This design was run with a modified .lib file in place of the original IHP SG13G2 PDK's. Gate delays, capacitances and power were changed (see the excerpt below), so these are not the results of the original IHP SG13G2. The PDK's .lef, .gds and wire RC files are unchanged.

===== src/rtl/i2c_slave_pkg.sv =====
// i2c_slave_pkg
//   Shared types and constants for the I2C slave receive path.
//   - rx_ctrl_state_t : states of the receive sequencer
//   - GC_ADDR         : 7-bit general-call address
//   - addr_hit()      : address-phase match (own address or enabled general call)
package i2c_slave_pkg;

  typedef enum logic [3:0] {
    IDLE      = 4'd0,
    ADDR_RX   = 4'd1,
    ADDR_CHK  = 4'd2,
    DATA_RX   = 4'd3,
    DATA_CHK  = 4'd4,
    ACK_SETUP = 4'd5,
    ACK_DRIVE = 4'd6,
    TX_HAND   = 4'd7,
    IGNORE    = 4'd8
  } rx_ctrl_state_t;

  localparam logic [6:0] GC_ADDR = 7'h00;

  // General call is a write-only address, so the full byte (R/W = 0) must match.
  function automatic logic addr_hit(input logic [7:0] rx_byte,
                                    input logic [6:0] own_addr,
                                    input logic       gc_en);
    return (rx_byte[7:1] == own_addr) || (gc_en && (rx_byte == {GC_ADDR, 1'b0}));
  endfunction

endpackage


===== src/rtl/i2c_slave_rx_ctrl_flex_counter.sv =====
// flex_counter
//   Bit counter for the receive sequencer. Counts on count_enable, wraps back
//   to 1 after reaching rollover_val, synchronous clear has priority.
//   Ports:
//     clk, n_rst    : clock, asynchronous active-low reset
//     clear         : synchronous clear to 0
//     count_enable  : increment request
//     rollover_val  : terminal count
//     count_out     : current count
module flex_counter #(
  parameter int NUM_CNT_BITS = 4
) (
  input  logic                    clk,
  input  logic                    n_rst,
  input  logic                    clear,
  input  logic                    count_enable,
  input  logic [NUM_CNT_BITS-1:0] rollover_val,
  output logic [NUM_CNT_BITS-1:0] count_out
);

  logic [NUM_CNT_BITS-1:0] count_r;

  // Count register: clear first, then increment with wrap at rollover_val.
  always_ff @(posedge clk or negedge n_rst) begin
    if (!n_rst) begin
      count_r <= '0;
    end else if (clear) begin
      count_r <= '0;
    end else if (count_enable) begin
      if (count_r >= rollover_val) begin
        count_r <= NUM_CNT_BITS'(1);
      end else begin
        count_r <= count_r + NUM_CNT_BITS'(1);
      end
    end else begin
      count_r <= count_r;
    end
  end

  assign count_out = count_r;

endmodule


===== src/rtl/i2c_slave_rx_ctrl.sv =====
// i2c_slave_rx_ctrl
//   Sequencer for the I2C slave receive path: gates the RX shift register,
//   counts bits, checks the address, drives ACK/NACK in the 9th clock, pushes
//   received bytes to the RX FIFO and hands read transfers to the TX path.
//   Ports:
//     clk, n_rst                 : clock, asynchronous active-low reset
//     start_found, stop_found    : 1-cycle START / STOP pulses
//     rising_edge, falling_edge  : 1-cycle synchronised SCL edge pulses
//     rx_data[7:0]               : RX shift register contents (MSB first)
//     slave_addr[6:0]            : configured slave address
//     fifo_full                  : RX FIFO full
//     rx_enable                  : shift register enable (ANDed with rising_edge there)
//     sda_drive_low              : 1 = pull SDA low (ACK)
//     fifo_wr, fifo_wdata[7:0]   : RX FIFO write strobe and data
//     addr_match                 : 1-cycle pulse on accepted address
//     rw_mode                    : R/W bit of the accepted address, held until IDLE
//     tx_active                  : read transfer owned by the TX path
//     rx_overflow                : 1-cycle pulse, byte dropped on full FIFO
//     busy                       : state != IDLE
module i2c_slave_rx_ctrl
  import i2c_slave_pkg::*;
#(
  parameter int GC_EN     = 0,
  parameter int BYTE_BITS = 8
) (
  input  logic       clk,
  input  logic       n_rst,
  input  logic       start_found,
  input  logic       stop_found,
  input  logic       rising_edge,
  input  logic       falling_edge,
  input  logic [7:0] rx_data,
  input  logic [6:0] slave_addr,
  input  logic       fifo_full,
  output logic       rx_enable,
  output logic       sda_drive_low,
  output logic       fifo_wr,
  output logic [7:0] fifo_wdata,
  output logic       addr_match,
  output logic       rw_mode,
  output logic       tx_active,
  output logic       rx_overflow,
  output logic       busy
);

  localparam logic [3:0] ROLLOVER_VAL = 4'(BYTE_BITS);
  localparam logic [3:0] LAST_BIT     = 4'(BYTE_BITS - 1);

  rx_ctrl_state_t state_r;
  rx_ctrl_state_t fsm_nxt_s;
  rx_ctrl_state_t state_nxt_s;
  logic [3:0]     bit_cnt_s;
  logic           cnt_clear_s;
  logic           cnt_en_s;
  logic           byte_done_s;
  logic           ack_val_r;
  logic           rw_mode_r;

  // Bit counter; restarted on every START and at the start of each data byte.
  assign cnt_en_s    = rising_edge & rx_enable;
  assign cnt_clear_s = start_found | ((state_r == ACK_DRIVE) && (state_nxt_s == DATA_RX));
  // The edge that completes the byte is the one seen while the count is at BYTE_BITS-1.
  assign byte_done_s = cnt_en_s && (bit_cnt_s == LAST_BIT);

  flex_counter #(
    .NUM_CNT_BITS (4)
  ) u_bit_cnt (
    .clk          (clk),
    .n_rst        (n_rst),
    .clear        (cnt_clear_s),
    .count_enable (cnt_en_s),
    .rollover_val (ROLLOVER_VAL),
    .count_out    (bit_cnt_s)
  );

  // State register.
  always_ff @(posedge clk or negedge n_rst) begin
    if (!n_rst) begin
      state_r <= IDLE;
    end else begin
      state_r <= state_nxt_s;
    end
  end

  // ACK value is decided in the check states and consumed in ACK_DRIVE.
  always_ff @(posedge clk or negedge n_rst) begin
    if (!n_rst) begin
      ack_val_r <= 1'b0;
    end else if (state_r == ADDR_CHK) begin
      ack_val_r <= 1'b1;
    end else if (state_r == DATA_CHK) begin
      ack_val_r <= ~fifo_full;
    end else begin
      ack_val_r <= ack_val_r;
    end
  end

  // R/W bit of the accepted address; cleared when the bus returns to IDLE.
  always_ff @(posedge clk or negedge n_rst) begin
    if (!n_rst) begin
      rw_mode_r <= 1'b0;
    end else if (stop_found) begin
      rw_mode_r <= 1'b0;
    end else if (addr_match) begin
      rw_mode_r <= rx_data[0];
    end else begin
      rw_mode_r <= rw_mode_r;
    end
  end

  assign rw_mode = rw_mode_r;

  // Next-state and Moore/Mealy outputs; STOP, then START, override the per-state decision.
  always_comb begin
    fsm_nxt_s     = state_r;
    rx_enable     = 1'b0;
    sda_drive_low = 1'b0;
    fifo_wr       = 1'b0;
    fifo_wdata    = 8'h00;
    addr_match    = 1'b0;
    tx_active     = 1'b0;
    rx_overflow   = 1'b0;
    busy          = (state_r != IDLE);
    case (state_r)
      IDLE: begin
        fsm_nxt_s = IDLE;
      end
      ADDR_RX: begin
        rx_enable = 1'b1;
        if (byte_done_s) begin
          fsm_nxt_s = ADDR_CHK;
        end else begin
          fsm_nxt_s = ADDR_RX;
        end
      end
      ADDR_CHK: begin
        if (addr_hit(rx_data, slave_addr, (GC_EN != 0))) begin
          addr_match = 1'b1;
          fsm_nxt_s  = ACK_SETUP;
        end else begin
          fsm_nxt_s  = IGNORE;
        end
      end
      DATA_RX: begin
        rx_enable = 1'b1;
        if (byte_done_s) begin
          fsm_nxt_s = DATA_CHK;
        end else begin
          fsm_nxt_s = DATA_RX;
        end
      end
      DATA_CHK: begin
        if (!fifo_full) begin
          fifo_wr    = 1'b1;
          fifo_wdata = rx_data;
        end else begin
          rx_overflow = 1'b1;
        end
        fsm_nxt_s = ACK_SETUP;
      end
      ACK_SETUP: begin
        // SDA may only change while SCL is low.
        if (falling_edge) begin
          fsm_nxt_s = ACK_DRIVE;
        end else begin
          fsm_nxt_s = ACK_SETUP;
        end
      end
      ACK_DRIVE: begin
        sda_drive_low = ack_val_r;
        if (falling_edge) begin
          if (!ack_val_r) begin
            fsm_nxt_s = IGNORE;
          end else if (rw_mode_r) begin
            // rw_mode can only be 1 after an address phase; reads never reach DATA_RX.
            fsm_nxt_s = TX_HAND;
          end else begin
            fsm_nxt_s = DATA_RX;
          end
        end else begin
          fsm_nxt_s = ACK_DRIVE;
        end
      end
      TX_HAND: begin
        tx_active = 1'b1;
        fsm_nxt_s = TX_HAND;
      end
      IGNORE: begin
        fsm_nxt_s = IGNORE;
      end
      default: begin
        fsm_nxt_s = IDLE;
      end
    endcase
    state_nxt_s = stop_found  ? IDLE    :
                  start_found ? ADDR_RX : fsm_nxt_s;
  end

endmodule

===== config.mk =====
export PLATFORM = ihp-sg13g2
export DESIGN_NAME = i2c_slave_rx_ctrl
export DESIGN_NICKNAME = d
export VERILOG_FILES = /design/src/rtl/i2c_slave_pkg.sv /design/src/rtl/i2c_slave_rx_ctrl_flex_counter.sv /design/src/rtl/i2c_slave_rx_ctrl.sv
export SDC_FILE = /design/constraint.sdc
export NUM_CORES = 1
export LEC_CHECK = 0
export ABC_AREA = 1
export BUFFER_PORTS_ARGS = -buffer_cell sg13g2_buf_4
export CAP_MARGIN = 10
export CELL_PAD_IN_SITES_DETAIL_PLACEMENT = 1
export CELL_PAD_IN_SITES_GLOBAL_PLACEMENT = 1
export CORE_AREA = 25 25 88 91
export CTS_CLUSTER_DIAMETER = 60
export DETAILED_ROUTE_END_ITERATION = 12
export DIE_AREA = 0 0 113 116
export LIB_FILES = /design/modified/sg13g2_stdcell_typ_1p20V_25C.lib
export PLACE_DENSITY = 0.91
export SETUP_SLACK_MARGIN = 0.15
export SLEW_MARGIN = 5
export SYNTH_ARGS = -nofsm -noshare
export SYNTH_HDL_FRONTEND = slang
export SYNTH_SLANG_ARGS = --single-unit

===== constraint.sdc =====
create_clock -name clk -period 1.9 [get_ports clk]
set_clock_uncertainty 0.15 [all_clocks]
set_input_delay 0 -clock clk [delete_from_list [all_inputs] [get_ports clk]]
set_output_delay 0 -clock clk [all_outputs]
set_load 0.02 [all_outputs]

===== ihp-sg13g2_excerpts/config.mk =====
# From ihp-sg13g2/config.mk (excerpt)
# The design's config.mk overrides what is set with ?=.
export DONT_USE_CELLS += \
sg13g2_lgcp_1 \
sg13g2_sighold \
sg13g2_slgcp_1 \
sg13g2_dfrbp_2
export MIN_ROUTING_LAYER    ?= Metal2
export MAX_ROUTING_LAYER    ?= Metal5

===== ihp-sg13g2_excerpts/tech.lef =====
# From ihp-sg13g2/lef/sg13g2_tech.lef (excerpt)
LAYER Metal2
  TYPE ROUTING ;
  DIRECTION VERTICAL ;
  PITCH 0.48 ;
  WIDTH 0.20 ;
END Metal2
LAYER Metal3
  TYPE ROUTING ;
  DIRECTION HORIZONTAL ;
  PITCH 0.42 ;
  WIDTH 0.20 ;
END Metal3
LAYER Metal4
  TYPE ROUTING ;
  DIRECTION VERTICAL ;
  PITCH 0.48 ;
  WIDTH 0.20 ;
END Metal4
LAYER Metal5
  TYPE ROUTING ;
  DIRECTION HORIZONTAL ;
  PITCH 0.42 ;
  WIDTH 0.20 ;
END Metal5
# From ihp-sg13g2/lef/sg13g2_stdcell.lef (excerpt)
SITE CoreSite
  CLASS CORE ;
  SIZE 0.48 BY 3.78 ;
END CoreSite

===== ihp-sg13g2_excerpts/setRC.tcl =====
# From ihp-sg13g2/setRC.tcl (excerpt)
# kohm/um and pF/um, for estimates until the routed wires are extracted.
set_layer_rc -layer Metal2 -resistance 2.53519E-03 -capacitance 1.69121E-04
set_layer_rc -layer Metal3 -resistance 1.54329E-03 -capacitance 1.82832E-04
set_layer_rc -layer Metal4 -resistance 6.31424E-04 -capacitance 1.66454E-04
set_layer_rc -layer Metal5 -resistance 6.84051E-04 -capacitance 8.57431E-05
set_wire_rc -signal -resistance 2.07259E-03 -capacitance 1.73072E-04
set_wire_rc -clock -resistance 2.48603E-03 -capacitance 1.44812E-04

===== ihp-sg13g2_excerpts/modified/cells.lib =====
/* Modified .lib (not the original IHP SG13G2 values) */
/* Excerpt of the modified library that the flow read. Cells: for some kinds of gate, the type with
   the most total area after synthesis of run 1. It also covers part of the worst setup path after
   synthesis of run 1. Delay tables are given for some arcs of that path, cut to the rows and
   columns near its slews and loads. Further tables are examples, with their first few index points
   only. Everything else is left out. */
/* /design/modified/sg13g2_stdcell_typ_1p20V_25C.lib (modified) */
library (sg13g2_stdcell_typ_1p20V_25C) {
  delay_model : table_lookup;
  capacitive_load_unit (1,pf);
  leakage_power_unit : "1pW";
  time_unit : "1ns";
  voltage_unit : "1V";
  input_threshold_pct_fall : 50;
  input_threshold_pct_rise : 50;
  nom_voltage : 1.2;
  output_threshold_pct_fall : 50;
  output_threshold_pct_rise : 50;
  slew_lower_threshold_pct_fall : 20;
  slew_lower_threshold_pct_rise : 20;
  slew_upper_threshold_pct_fall : 80;
  slew_upper_threshold_pct_rise : 80;
  power_lut_template (POWER_7x7ds1) {
    variable_1 : input_transition_time;
    variable_2 : total_output_net_capacitance;
  }
  lu_table_template (TIMING_DELAY_7x7ds1) {
    variable_1 : input_net_transition;
    variable_2 : total_output_net_capacitance;
  }
  power_lut_template (passive_POWER_7x1ds1) {
    variable_1 : input_transition_time;
  }
  cell (sg13g2_a21oi_1) {
    area : 9.072;
    cell_leakage_power : 119.056;
    pin (Y) {
      direction : "output";
      function : "!((A1*A2)+B1)";
      max_capacitance : 0.3;
      timing () {
        related_pin : "A1";
        timing_sense : negative_unate;
        timing_type : combinational;
        cell_rise (TIMING_DELAY_7x7ds1) {
          index_1 ("0.0186, 0.0966");
          index_2 ("0.001, 0.0234, 0.039");
          values ( \
            "0.0436265, 0.166194, 0.249924", \
            "0.0675625, 0.196381, 0.280506" \
          );
        }
      }
    }
    pin (A1) {
      direction : "input";
      capacitance : 0.0020796;
      rise_capacitance : 0.00206028;
      fall_capacitance : 0.00209892;
    }
    pin (A2) {
      direction : "input";
      capacitance : 0.00210415;
      rise_capacitance : 0.00213612;
      fall_capacitance : 0.00207218;
    }
    pin (B1) {
      direction : "input";
      capacitance : 0.00198602;
      rise_capacitance : 0.00203467;
      fall_capacitance : 0.00193738;
    }
  }
  cell (sg13g2_dfrbpq_1) {
    area : 48.9888;
    cell_leakage_power : 745.353;
    pin (Q) {
      direction : "output";
      function : "IQ";
      max_capacitance : 0.3;
      timing () {
        related_pin : "CLK";
        timing_sense : non_unate;
        timing_type : rising_edge;
        cell_rise (TIMING_DELAY_7x7ds1) {
          index_1 ("0.0186, 0.0966, 0.174");
          index_2 ("0.001, 0.0234");
          values ( \
            "0.110982, 0.157305", \
            "0.137657, 0.184388", \
            "0.155882, 0.202527" \
          );
        }
      }
    }
    pin (CLK) {
      direction : "input";
      capacitance : 0.00221574;
      rise_capacitance : 0.00237548;
      fall_capacitance : 0.00202938;
      internal_power () {
        rise_power (passive_POWER_7x1ds1) {
          index_1 ("0.0186, 0.0966, 0.174");
          values ( \
            "0.010384, 0.0100209, 0.0100457" \
          );
        }
      }
    }
    pin (D) {
      direction : "input";
      capacitance : 0.0011357;
      rise_capacitance : 0.00112762;
      fall_capacitance : 0.00114378;
    }
    pin (RESET_B) {
      direction : "input";
      capacitance : 0.00406933;
      rise_capacitance : 0.00407727;
      fall_capacitance : 0.0040627;
    }
    ff (IQ,IQN) {
      clear : "RESET_B'";
      clocked_on : "CLK";
      next_state : "D";
    }
  }
  cell (sg13g2_inv_1) {
    area : 5.4432;
    cell_leakage_power : 93.8748;
    pin (Y) {
      direction : "output";
      function : "!(A)";
      max_capacitance : 0.3;
      timing () {
        related_pin : "A";
        timing_sense : negative_unate;
        timing_type : combinational;
        cell_fall (TIMING_DELAY_7x7ds1) {
          index_1 ("0.0186, 0.0966");
          index_2 ("0.001, 0.0234");
          values ( \
            "0.0153105, 0.0555541", \
            "0.0305568, 0.0907445" \
          );
        }
      }
    }
    pin (A) {
      direction : "input";
      capacitance : 0.00272408;
      rise_capacitance : 0.00277324;
      fall_capacitance : 0.00267492;
    }
  }
  cell (sg13g2_nand2_1) {
    area : 7.2576;
    cell_leakage_power : 86.1203;
    pin (Y) {
      direction : "output";
      function : "!(A*B)";
      max_capacitance : 0.3;
      timing () {
        related_pin : "A";
        timing_sense : negative_unate;
        timing_type : combinational;
        cell_fall (TIMING_DELAY_7x7ds1) {
          index_1 ("0.0186, 0.0966");
          index_2 ("0.001, 0.0234");
          values ( \
            "0.0286418, 0.117935", \
            "0.0502846, 0.157319" \
          );
        }
      }
      internal_power () {
        related_pin : "B";
        rise_power (POWER_7x7ds1) {
          index_1 ("0.0186, 0.0966, 0.174");
          index_2 ("0.001, 0.0234, 0.039");
          values ( \
            "0.00161125, 0.00173311, 0.00171273", \
            "0.00148524, 0.00162067, 0.00162496", \
            "0.00158133, 0.00156973, 0.00160038" \
          );
        }
      }
    }
    pin (A) {
      direction : "input";
      capacitance : 0.00227988;
      rise_capacitance : 0.00231284;
      fall_capacitance : 0.00224693;
    }
    pin (B) {
      direction : "input";
      capacitance : 0.00235271;
      rise_capacitance : 0.00244586;
      fall_capacitance : 0.00225956;
    }
  }
  cell (sg13g2_nand2_2) {
    area : 10.8864;
    pin (Y) {
      direction : "output";
      function : "!(A*B)";
      max_capacitance : 0.6;
      timing () {
        related_pin : "B";
        timing_sense : negative_unate;
        timing_type : combinational;
        cell_rise (TIMING_DELAY_7x7ds1) {
          index_1 ("0.0186, 0.0966");
          index_2 ("0.001, 0.0468, 0.078");
          values ( \
            "0.0233821, 0.0858085, 0.127095", \
            "0.0463341, 0.126829, 0.169375" \
          );
        }
      }
    }
    pin (A) {
      direction : "input";
      capacitance : 0.00441738;
      rise_capacitance : 0.00449053;
      fall_capacitance : 0.00434423;
    }
    pin (B) {
      direction : "input";
      capacitance : 0.00451337;
      rise_capacitance : 0.00470232;
      fall_capacitance : 0.00432442;
    }
  }
  cell (sg13g2_nor2_1) {
    area : 7.2576;
    cell_leakage_power : 76.2896;
    pin (Y) {
      direction : "output";
      function : "!(A+B)";
      max_capacitance : 0.3;
      internal_power () {
        related_pin : "B";
        rise_power (POWER_7x7ds1) {
          index_1 ("0.0186, 0.0966");
          index_2 ("0.001, 0.0234, 0.039");
          values ( \
            "0.00167468, 0.00198792, 0.0019898", \
            "0.00161214, 0.00179802, 0.00182465" \
          );
        }
      }
    }
    pin (A) {
      direction : "input";
      capacitance : 0.00246295;
      rise_capacitance : 0.00243987;
      fall_capacitance : 0.00248604;
    }
    pin (B) {
      direction : "input";
      capacitance : 0.00236444;
      rise_capacitance : 0.00242414;
      fall_capacitance : 0.00230473;
    }
  }
  cell (sg13g2_nor2_2) {
    area : 10.8864;
    pin (Y) {
      direction : "output";
      function : "!(A+B)";
      max_capacitance : 0.3;
      timing () {
        related_pin : "B";
        timing_sense : negative_unate;
        timing_type : combinational;
        cell_rise (TIMING_DELAY_7x7ds1) {
          index_1 ("0.0186, 0.0966");
          index_2 ("0.001, 0.0234");
          values ( \
            "0.0295079, 0.0943513", \
            "0.0490057, 0.12658" \
          );
        }
      }
    }
    pin (A) {
      direction : "input";
      capacitance : 0.00470069;
      rise_capacitance : 0.00466366;
      fall_capacitance : 0.00473772;
    }
    pin (B) {
      direction : "input";
      capacitance : 0.0045395;
      rise_capacitance : 0.00465841;
      fall_capacitance : 0.00442058;
    }
  }
  cell (sg13g2_nor3_1) {
    area : 9.072;
    pin (Y) {
      direction : "output";
      function : "!(A+B+C)";
      max_capacitance : 0.3;
      timing () {
        related_pin : "C";
        timing_sense : negative_unate;
        timing_type : combinational;
        cell_rise (TIMING_DELAY_7x7ds1) {
          index_1 ("0.0186, 0.0966");
          index_2 ("0.001, 0.0234, 0.039");
          values ( \
            "0.0522215, 0.243108, 0.372891", \
            "0.0759316, 0.271054, 0.401346" \
          );
        }
      }
    }
    pin (A) {
      direction : "input";
      capacitance : 0.00243889;
      rise_capacitance : 0.00240581;
      fall_capacitance : 0.00247197;
    }
    pin (B) {
      direction : "input";
      capacitance : 0.00244803;
      rise_capacitance : 0.00244025;
      fall_capacitance : 0.00245582;
    }
    pin (C) {
      direction : "input";
      capacitance : 0.002348;
      rise_capacitance : 0.00241071;
      fall_capacitance : 0.00228529;
    }
  }
  cell (sg13g2_o21ai_1) {
    area : 9.072;
    cell_leakage_power : 126.64;
    pin (Y) {
      direction : "output";
      function : "!((A1+A2)*B1)";
      max_capacitance : 0.3;
      timing () {
        related_pin : "A1";
        timing_sense : negative_unate;
        timing_type : combinational;
        cell_rise (TIMING_DELAY_7x7ds1) {
          index_1 ("0.0186, 0.0966, 0.174");
          index_2 ("0.001, 0.0234");
          values ( \
            "0.0554784, 0.18561", \
            "0.0791391, 0.212507", \
            "0.0945237, 0.235525" \
          );
        }
      }
    }
    pin (A1) {
      direction : "input";
      capacitance : 0.00249495;
      rise_capacitance : 0.00256349;
      fall_capacitance : 0.0024264;
    }
    pin (A2) {
      direction : "input";
      capacitance : 0.00247204;
      rise_capacitance : 0.00261038;
      fall_capacitance : 0.00233371;
    }
    pin (B1) {
      direction : "input";
      capacitance : 0.00237513;
      rise_capacitance : 0.00244172;
      fall_capacitance : 0.00230853;
    }
  }
  cell (sg13g2_xnor2_1) {
    area : 14.5152;
    cell_leakage_power : 204.505;
    pin (Y) {
      direction : "output";
      function : "!(A^B)";
      max_capacitance : 0.3;
      timing () {
        related_pin : "A";
        timing_sense : non_unate;
        timing_type : combinational;
        cell_rise (TIMING_DELAY_7x7ds1) {
          index_1 ("0.0186, 0.0966");
          index_2 ("0.001, 0.0234, 0.039");
          values ( \
            "0.0495005, 0.169638, 0.251476", \
            "0.0745634, 0.198911, 0.28108" \
          );
        }
      }
    }
    pin (A) {
      direction : "input";
      capacitance : 0.00365416;
      rise_capacitance : 0.00367574;
      fall_capacitance : 0.00363259;
    }
    pin (B) {
      direction : "input";
      capacitance : 0.0033074;
      rise_capacitance : 0.00332125;
      fall_capacitance : 0.00329356;
    }
  }
}

(results with the modified .lib)
Cells and area after synthesis of run 1, for the excerpt's cell types

Instances and area:

| cell            | count | area (sq um) |
|---|---|---|
| dfrbpq_1        | 10    | 489.9 |
| nand2_1         | 25    | 181.4 |
| nor2_1          | 16    | 116.1 |
| xnor2_1         | 7     | 101.6 |
| inv_1           | 17    | 92.5 |
| a21oi_1         | 7     | 63.5 |
| o21ai_1         | 6     | 54.4 |
| nor3_1          | 5     | 45.4 |
| nor2_2          | 3     | 32.7 |
| nand2_2         | 1     | 10.9 |
| other types (6) | 23    | 219.5 |
| all cells       | 120   | 1,407.9 |

Worst setup path after synthesis of run 1, arc by arc

Ideal clock, no wire load.

Path type: register -> register
Clock arrival at the launching flip-flop: 0.0000 ns

Arcs:

| cell     | timing arc | transitions  | slew at the input (ns) | output load (pF) | arc delay (ns) | output arrival (ns) |
|---|---|---|---|---|---|---|
| dfrbpq_1 | CLK -> Q   | rise -> rise | 0.0000                 | 0.0150           | 0.1334         | 0.1334 |
| inv_1    | A -> Y     | rise -> fall | 0.0502                 | 0.0092           | 0.0391         | 0.1725 |
| nor2_2   | B -> Y     | fall -> rise | 0.0306                 | 0.0092           | 0.0571         | 0.2296 |
| nand2_1  | A -> Y     | rise -> fall | 0.0548                 | 0.0027           | 0.0460         | 0.2755 |
| inv_1    | A -> Y     | fall -> rise | 0.0331                 | 0.0067           | 0.0320         | 0.3075 |
| nand3_1  | C -> Y     | rise -> fall | 0.0291                 | 0.0114           | 0.1177         | 0.4252 |
| inv_1    | A -> Y     | fall -> rise | 0.1144                 | 0.0224           | 0.1009         | 0.5261 |
| nor2_1   | B -> Y     | rise -> fall | 0.0853                 | 0.0066           | 0.0556         | 0.5816 |
| nand2_2  | B -> Y     | fall -> rise | 0.0383                 | 0.0047           | 0.0345         | 0.6162 |
| nor2_2   | A -> Y     | rise -> fall | 0.0253                 | 0.0091           | 0.0344         | 0.6506 |
| nor3_1   | C -> Y     | fall -> rise | 0.0250                 | 0.0011           | 0.0553         | 0.7058 |

Arrival: 0.7058 ns
Required time: 1.6600 ns
Setup slack: 0.9542 ns

(results with the modified .lib)
==> out/qor.yml, run 1 <==
status: "finished, final reports clean"
slowest_delay_ps: 420
switchingPower_uw: 62.2
synth_warnings: 1
grt_setup_unrepaired: "no"
n_fill_cell: 311
seqPwrFrac_pct: 63.6
core_sq_um: 4010
cellLeakagePower_nw: 150
fmax_mhz: 742
drv_slew: 0
die_area_sq_um: 13100
via_per_inst: 5.22
hp-class: "in -> reg"
worst-path-max-fanout: 5
path_class: "in -> reg"
synth-seq-cells: 10
drv_fanout: 0
reg2reg_depth: 9
setup_viol: 0
slew_headroom_pct: 93.0
cts.reportedPaths.clkPinSlew_ps: 60
synthTopCellsByCount: "25 x nand2_1, 17 x inv_1, 16 x nor2_1, 11 x nor2b_1, 10 x dfrbpq_1"
hold_violations: 0
holdPathStages: 6
synthFlopType: "dfrbpq_1"
crit_slowest_cell: "dlygate4sd3_1"
power.density_nw_per_um2: 201
syn_nets: 142
setup.worst_path.end_class: "register"
netlist_instances: 120
synth_area_leaders: "dfrbpq_1 35%, nand2_1 13%, nor2_1 8.2%, xnor2_1 7.2%, nor2b_1 7.1%"
wl_mm: 4.28
crit_chain: "dlygate4sd3_1, buf_4, nand2_1, nor2b_1, nor2_1, nand2_1, nor2_1, a21oi_1, dlygate4sd3_1"
synth.avg_cell_area_sq_um: 11.7
io_pins: 38
cap_viol_max_count: 0
syn_to_final_growth_pct: 49.2
worst_ep_arrival_time_ps: 1300
switching_share_pct: 14.8
dr.first_iter.drc_count: 85
yosysUniqueCellTypes: 16
cp.buffers_inverters: 3
synth_top_cell_area_share_pct: 34.8
die_h_microns: 116
comb_power_share_pct: 18.0
cts-root-buf: "buf_2"
worstMarginPinSlew_ps: 176
cts_buffers: 3
period_share_pct: 70.9
hpwl_mm: 3.84
cts_tree: "built"
drt_drc_violations_left: 0
crit_family: "buffers and inverters"
die_w_microns: 113
yosysMostFrequentCell: "nand2_1"
drt-wirelength-per-cell_microns: 25.3
clock_latency_ps: 170
postRouteAntennaNets: 0
fin_util_pct: 52.4
yosys.area.top_type: "dfrbpq_1"
power_uw: 422
timing.final.crit_period_ps: 1350
required_ps: 1850
layout-drive-gt1-share_pct: 26.6
diodes: 0
cp-start-kind: "input pin"
clockPowerShare_pct: 18.3
tap_cells: 0
initial_utilization_pct: 35.1
io_buffers: 37
cp.depth: 9
grt_usage_pct: 4.68
row_count: 17
grt_pass1_wl_mm: 6.70
clkSinkCount: 10
h-tree-depth: 1
grt_overflow: 0
finalSetupTns_ps: 0
p_int_uw: 359
place_congestion: 0.551
final_nets: 193
ir_drop_v: 0.00221
antenna_found_initial: 0
grt_pass1_vias: 997
seq_area_frac_synth_pct: 34.8
vias: 882
syn_area_sq_um: 1410
grt_max_degree: 7
cts_buffer_depth: 2
dr.pass1.iters: 4
stage by stage:
stage	std cells	hold slack, ps	cell area, sq um	setup slack, ps
after floorplan	120	-110	1410	954
after detailed placement	159	-24.8	1960	790
after CTS	169	22.2	2100	553
after global placement	159	-21.8	1960	876
final	169	21.4	2100	552
after global routing	169	54.2	2100	437
repair_timing:
item / CTS / global route
gates resized for setup: 0 / 0
hold buffers: 7 / 0
setup buffers: 0 / 0
setup endpoints to repair: 0 / 0
endpoints found under the hold margin: 13 / 0
cell usage in the layout, fill, tap and decap left out, types with 2 or more instances in the layout:
cell           netlist  routed
nor2_1              16      16
dfrbpq_1            10      10
buf_2                0       3
buf_4                0      37
dlygate4sd3_1        0       7
xnor2_1              7       7
buf_1                0       2
inv_1               17      17
nor3_1               5       5
a21oi_1              7       7
o21ai_1              6       6
nor2_2               3       3
nor2b_1             11      11
nand2b_1             3       3
nand3_1              6       6
nand2_1             25      25
power by group through the flow:
stage	combinational, mW	clock, mW	sequential, mW
3_5_place_dp	0.0650	0	0.273
6_report	0.0760	0.0773	0.268
5_1_grt	0.0827	0.0880	0.268
4_1_cts	0.0767	0.0771	0.268
3_3_place_gp	0.0624	0	0.272
2_1_floorplan	0.0213	0	0.272
layout make-up:
type,count,area (sq um),share of cell area (%)
Clock buffer,3,27.2,1.30
Timing Repair Buffer,46,666,31.7
Inverter,17,92.5,4.40
Sequential cell,10,490,23.3
Multi-Input combinational cell,93,826,39.3
per-layer routing:
metal   wire, microns  vias up  part of all wire (%)  GRT usage, %
Metal1              -      480                     -             -
Metal2           2460      387                    58          11.7
Metal3           1760       15                    41          7.22
Metal4             54        0                   1.3         0.211
Metal5              0        -                     0             0
cells by family after synthesis:
kind of cell,after synthesis,synth area share (%)
AND/OR/NAND/NOR,70,40.3
buffers and inverters,17,6.57
XOR/XNOR,7,7.22
AO/OA/AOI/OAI,16,11.1
flip-flops,10,34.8
worst register-to-register path: stages, from the launching register on:
cell,delay (ps)
dfrbpq_1,160
inv_1,30
nor2_1,130
nand2_1,110
inv_1,70
nand2b_1,60
nand2_1,40
nor2_1,50
a21oi_1,60
dlygate4sd3_1,410
registers in the layout (all words and copies together), names as in the netlist:
register,count
state_r,4
u_bit_cnt.count_out,4
ack_val_r,1
rw_mode,1
path summary, 6_finish.rpt:
path                              start                     end  slack (ps)
min in group asynchronous         n_rst              state_r[0]         260
max in group asynchronous         n_rst  u_bit_cnt.count_out[2]        1130
max                        falling_edge              state_r[0]         550
min                          rx_data[1]                 rw_mode          20
min reg2reg                     rw_mode                 rw_mode          90
max reg2reg                  state_r[2]              state_r[0]         560
Power figures use the tool's default switching activity.
==> run 2, diff against run 1 <==
- ABC_AREA: 1 -> 0
- CORE_AREA: 25 25 88 91 -> default
- CORE_MARGIN: default -> 25
- CORE_UTILIZATION: default -> 36
- DIE_AREA: 0 0 113 116 -> default
- PLACE_DENSITY: 0.91 -> 0.88
- clock period: 1.9 -> 1.38 ns (I/O delays scaled with it)
(results with the modified .lib)
==> out/qor.yml, run 2 <==
core_sq_um: 3740  # -6.6%
power.density_nw_per_um2: 276  # +38%
wl_mm: 4.59  # +7.3%
postRouteAntennaNets: 0  # unchanged
drv_slew: 0  # unchanged
fmax_mhz: 852
netlist_instances: 103  # -14%
drt_drc_violations_left: 0  # unchanged
layout_commonest_cell: "buf_4"
row_count: 16  # -1
synthFlopType: "dfrbpq_1"
yosysUniqueCellTypes: 27  # +11
finalSetupTns_ps: 0  # unchanged
cts_buffers: 3  # unchanged
status: "finished, final reports clean"
path_class: "in -> out"
setup_viol: 0  # unchanged
synth_area_leaders: "dfrbpq_1 35%, and2_1 7.7%, nor2_1 6.2%, xor2_1 6.2%, o21ai_1 3.8%"
syn_to_final_growth_pct: 53.1
cts_buffer_depth: 2  # unchanged
clkSinkCount: 10  # unchanged
yosys.area.top_type: "dfrbpq_1"
clock_latency_ps: 180  # about the same
n_fill_cell: 266  # -14%
instances_no_fill: 159  # -5.9%
mostFrequentLayoutCells: "37 x buf_4, 12 x nor2_1, 12 x and2_1, 9 x dfrbpq_1, 9 x dlygate4sd3_1"
cellLeakagePower_nw: 128  # -15%
synth.avg_cell_area_sq_um: 13.7  # +17%
synth_simple_gate_area_share_pct: 36.8  # -3.5 points
drt-wirelength-per-cell_microns: 28.9  # +14%
dr.pass1.iters: 3  # -1
vias: 919  # +4.2%
io_buffers: 37  # unchanged
syn_area_sq_um: 1420  # +0.52%
hpwl_mm: 3.70  # -3.6%
die_h_microns: 113  # -2.8%
drv_fanout: 0  # unchanged
synth-seq-cells: 10  # unchanged
worst_ep_arrival_time_ps: 1020  # -280 ps
synth_comb_area_leader: "simple AND/OR/NAND/NOR gates"
initial_utilization_pct: 37.8  # +2.7 points
seq_area_frac_synth_pct: 34.6  # -0.18 points
cp-start-kind: "input pin"
cts_tree: "built"
via_per_inst: 5.78  # +11%
die_area_sq_um: 12700  # -3.1%
grt_pass1_wl_mm: 7.11  # +6.0%
antenna_found_initial: 0  # unchanged
cts.reportedPaths.clkPinSlew_ps: 70  # about the same
synth-compound-area-share_pct: 12.3  # +1.2 points
cap_viol_max_count: 0  # unchanged
synth.mux.area_fraction_pct: 2.56  # +2.6 points
slew_headroom_pct: 90.8  # -2.1 points
worst-path-max-fanout: 4  # -1
setup.worst_path.end_class: "output pin"
synth_warnings: 1  # unchanged
dpl.cell_count: 142  # -11%
grt_setup_unrepaired: "yes"
grt_overflow: 0  # unchanged
final_nets: 183  # -5.2%
grt_usage_pct: 5.22  # +0.54 points
required_ps: 1230  # -620 ps
tap_cells: 0  # unchanged
worstMarginPinSlew_ps: 230  # +53.4 ps
hold_violations: 0  # unchanged
grt_pass1_vias: 1008  # +1.1%
synthTopCellsByCount: "12 x and2_1, 12 x nor2_1, 10 x dfrbpq_1, 7 x inv_1, 7 x nand2_1"
dr.first_iter.drc_count: 141  # +66%
place_congestion: 0.586  # +6.4%
timing.final.crit_period_ps: 1170
h-tree-depth: 1  # unchanged
synth-xor-area-share_pct: 8.21  # +0.99 points
die_w_microns: 113  # -0.27%
hp-class: "in -> reg"
period_share_pct: 85.0
layout-drive-gt1-share_pct: 29.6  # +2.9 points
ir_drop_v: 0.00197  # -11%
io_pins: 38  # unchanged
cts-root-buf: "buf_2"
synth_top_cell_area_share_pct: 34.6  # -0.18 points
diodes: 0  # unchanged
grt_max_degree: 9  # +2
syn_nets: 125  # -12%
[run 2: per-layer routing]
layer	global-route usage (%)	wire, microns	share of wire, %	vias to the layer above
Metal5	0	0	0	-
Metal4	0	68	1.5	0
Metal3	8.60	2220	48	12
Metal2	12.8	2310	50	433
Metal1	-	-	-	474
[run 2: logic make-up after synthesis]
logic type      count (synthesis)
flops                          10
xor+xnor                        8
simple gates                   56
mux                             2
compound gates                 17
buf+inv                        10
[run 2: what timing repair did]
item	4_1_cts	5_1_grt
pin swaps	1	1
endpoints found under the setup margin	2	6
hold endpoints to repair	12	0
cloned	0	0
hold buffers	9	0
setup buffers	2	3
gates resized for setup	0	3
[run 2: final cells by class]
class	instances	area, sq um	area share [%]
repair buffers	56	762	35.2
clock buffers	3	27.2	1.26
multi-input cells	83	847	39.1
flip-flops and latches	10	492	22.7
inverters	7	38.1	1.76
[run 2: final timing paths]
| check | startpoint | to | slack (ps) | cells past startpoint |
|---|---|---|---|---|
| hold reg to reg | u_bit_cnt.count_out[1] | u_bit_cnt.count_out[1] | 110 | 2 |
| min in group asynchronous | n_rst | ack_val_r | 240 | 2 |
| hold / removal | rx_data[2] | state_r[3] | 40 | 6 |
| setup / recovery | fifo_full | fifo_wdata[5] | 210 | 6 |
| max in group asynchronous | n_rst | u_bit_cnt.count_out[3] | 550 | 3 |
| setup reg to reg | state_r[3] | u_bit_cnt.count_out[0] | 260 | 5 |
[run 2: power by group]
group / total (mW) / switching [mW] / internal, mW
sequential: 0.374 / 0.00368 / 0.370
combinational: 0.111 / 0.0362 / 0.0744
clock: 0.114 / 0.0586 / 0.0558
total: 0.599 / 0.0984 / 0.500
[run 2: per-stage QoR]
stage / instance area (sq um) / hold WS, ps / utilization (%) / total power [mW] / setup slack, ps
after global placement: 1950 / -18.0 / 52.0 / 0.465 / 317
after detailed placement: 1950 / -18.3 / 52.0 / 0.469 / 273
after CTS: 2140 / -5.27 / 57.1 / 0.600 / 201
after global routing: 2170 / 53.0 / 57.8 / 0.619 / 126
after floorplan: 1420 / -110 / - / 0.408 / 371
final: 2170 / 38.0 / 57.8 / 0.599 / 206
[run 2: critical path, cell delays in order]
cell	delay, ps
dlygate4sd3_1	400
buf_4	90
nor4_2	170
buf_2	150
and2_1	90
buf_4	120
==> run 3, diff against run 2 <==
- CORE_AREA: default -> 25 25 88 91
- CORE_MARGIN: 25 -> default
- CORE_UTILIZATION: 36 -> default
- DIE_AREA: default -> 0 0 113 116
- PLACE_DENSITY: 0.88 -> 0.89
- RECOVER_POWER: default -> 25
- clock period: 1.38 -> 1.4 ns (I/O delays scaled with it)
(results with the modified .lib)
==> out/qor.yml, run 3 (synthesis gave the netlist of run 2 again) <==
status: "finished, violations left"
violations: "negative hold slack"
cts_buffer_depth: 2  # unchanged
clock_latency_ps: 180  # about the same
vias: 891  # -3.0%
hold_slack_ps: -2.84  # -40.8 ps
grt_overflow: 0  # unchanged
timing.final.crit_period_ps: 1180
drt_drc_violations_left: 0  # unchanged
cts_buffers: 3  # unchanged
io_buffers: 37  # unchanged
grt_setup_unrepaired: "yes"
slew_headroom_pct: 92.0  # +1.2 points
final_nets: 184  # +0.55%
fmax_mhz: 849
syn_to_final_growth_pct: 53.7
cap_viol_max_count: 0  # unchanged
pre_cts_slack_ps: 332  # +58.4 ps
initial_utilization_pct: 35.3  # -2.5 points
io_pins: 38  # unchanged
cp.buffers_inverters: 2  # -2
grt_usage_pct: 4.90  # -0.32 points
slowest_delay_ps: 420  # +20 ps
worstMarginPinSlew_ps: 200  # -29.2 ps
cts-root-buf: "buf_2"
grt_pass1_vias: 978  # -3.0%
cellLeakagePower_nw: 151  # +18%
period_share_pct: 84.1
rrSetupSlack_ps: 300  # +40 ps
setup.worst_path.end_class: "register"
hp-class: "in -> reg"
layout_commonest_cell: "buf_4"
dr.first_iter.drc_count: 56  # -60%
mostFrequentLayoutCells: "35 x buf_4, 12 x and2_1, 11 x nor2_1, 10 x dfrbpq_1, 10 x dlygate4sd3_1"
required_ps: 1350  # +120 ps
cp-start-kind: "input pin"
die_area_sq_um: 13100  # +3.2%
tap_cells: 0  # unchanged
place_congestion: 0.585  # about the same
grt_max_degree: 9  # unchanged
die_h_microns: 116  # +2.9%
ir_drop_v: 0.00119  # -39%
hpwl_mm: 3.69  # -0.46%
layout-drive-gt1-share_pct: 28.7  # -0.81 points
hold_violations: 1  # +1
drv_fanout: 0  # unchanged
drv_slew: 0  # unchanged
grt_pass1_wl_mm: 6.99  # -1.6%
setup_viol: 0  # unchanged
diodes: 0  # unchanged
via_per_inst: 5.57  # -3.7%
cts_tree: "built"
worst_ep_arrival_time_ps: 1130  # +110 ps
h-tree-depth: 1  # unchanged
core_sq_um: 4010  # +7.1%
die_w_microns: 113  # +0.27%
fin_util_pct: 54.3  # -3.6 points
cts.reportedPaths.clkPinSlew_ps: 60  # about the same
row_count: 17  # +1
drt-wirelength-per-cell_microns: 28.4  # -1.6%
antenna_found_initial: 0  # unchanged
worst-path-max-fanout: 4  # unchanged
finalSetupTns_ps: 0  # unchanged
crit_chain: "dlygate4sd3_1, buf_4, xor2_1, nor2_2, nand4_1, mux2_1, nor2b_1"
crit_slowest_cell: "dlygate4sd3_1"
fin_ws_ps: 223  # +16.0 ps
power.density_nw_per_um2: 270  # -2.4%
crit_family: "buffers and inverters"
clkSinkCount: 10  # unchanged
wl_mm: 4.54  # -1.0%
path_class: "in -> reg"
postRouteAntennaNets: 0  # unchanged
dr.pass1.iters: 4  # +1
==> run 3: through the flow <==
stage | instances | cell area (sq um) | hold WS (ps) | power, mW
after detailed placement | 142 | 1950 | -16.1 | 0.462
after CTS | 156 | 2150 | 0.524 | 0.588
after global placement | 142 | 1950 | -18.5 | 0.459
after global routing | 160 | 2180 | 10.9 | 0.608
after floorplan | 103 | 1420 | -110 | 0.402
final | 160 | 2180 | -2.84 | 0.587
==> run 3: final cells by class <==
class,count,area [sq um]
fill,292,1830
inverter,7,38.1
sequential,10,490
timing repair buffer,57,764
multi-input combinational,83,856
clock buffer,3,27.2
==> run 3: where the power goes <==
part | switching (mW) | total (mW) | internal, mW
Clock | 0.0536 | 0.109 | 0.0548
Sequential | 0.00346 | 0.368 | 0.365
Combinational | 0.0356 | 0.110 | 0.0743
Total | 0.0927 | 0.587 | 0.494
==> run 3: what timing repair did <==
action / CTS / global route
setup endpoints to repair: 4 / 10
gates resized for setup: 0 / 4
hold endpoints to repair: 12 / 0
setup buffers: 1 / 4
pin swaps: 1 / 2
hold buffers: 10 / 0
==> run 3: path summary, 6_finish.rpt <==
path | from | endpoint | cells past startpoint
min | slave_addr[6] | state_r[0] | 5
min reg2reg | u_bit_cnt.count_out[1] | u_bit_cnt.count_out[1] | 2
min in group asynchronous | n_rst | ack_val_r | 2
max | rx_data[2] | rw_mode | 7
max reg2reg | state_r[3] | rw_mode | 5
max in group asynchronous | n_rst | u_bit_cnt.count_out[1] | 3
==> run 3: worst reg2reg max path, delay by kind of cell, from the launching register on <==
kind | cells | stage delay, ps
DFF | 1 | 160
muxes | 1 | 220
and+or+nand+nor | 4 | 490
==> run 3: per-layer routing <==
metal	share of wire (%)	up-vias	wire [microns]	global-route usage, %
Metal5	0	-	0	0
Metal3	48	6	2190	8.20
Metal2	51	407	2330	11.7
Metal1	-	478	-	-
Metal4	0.46	0	21	0
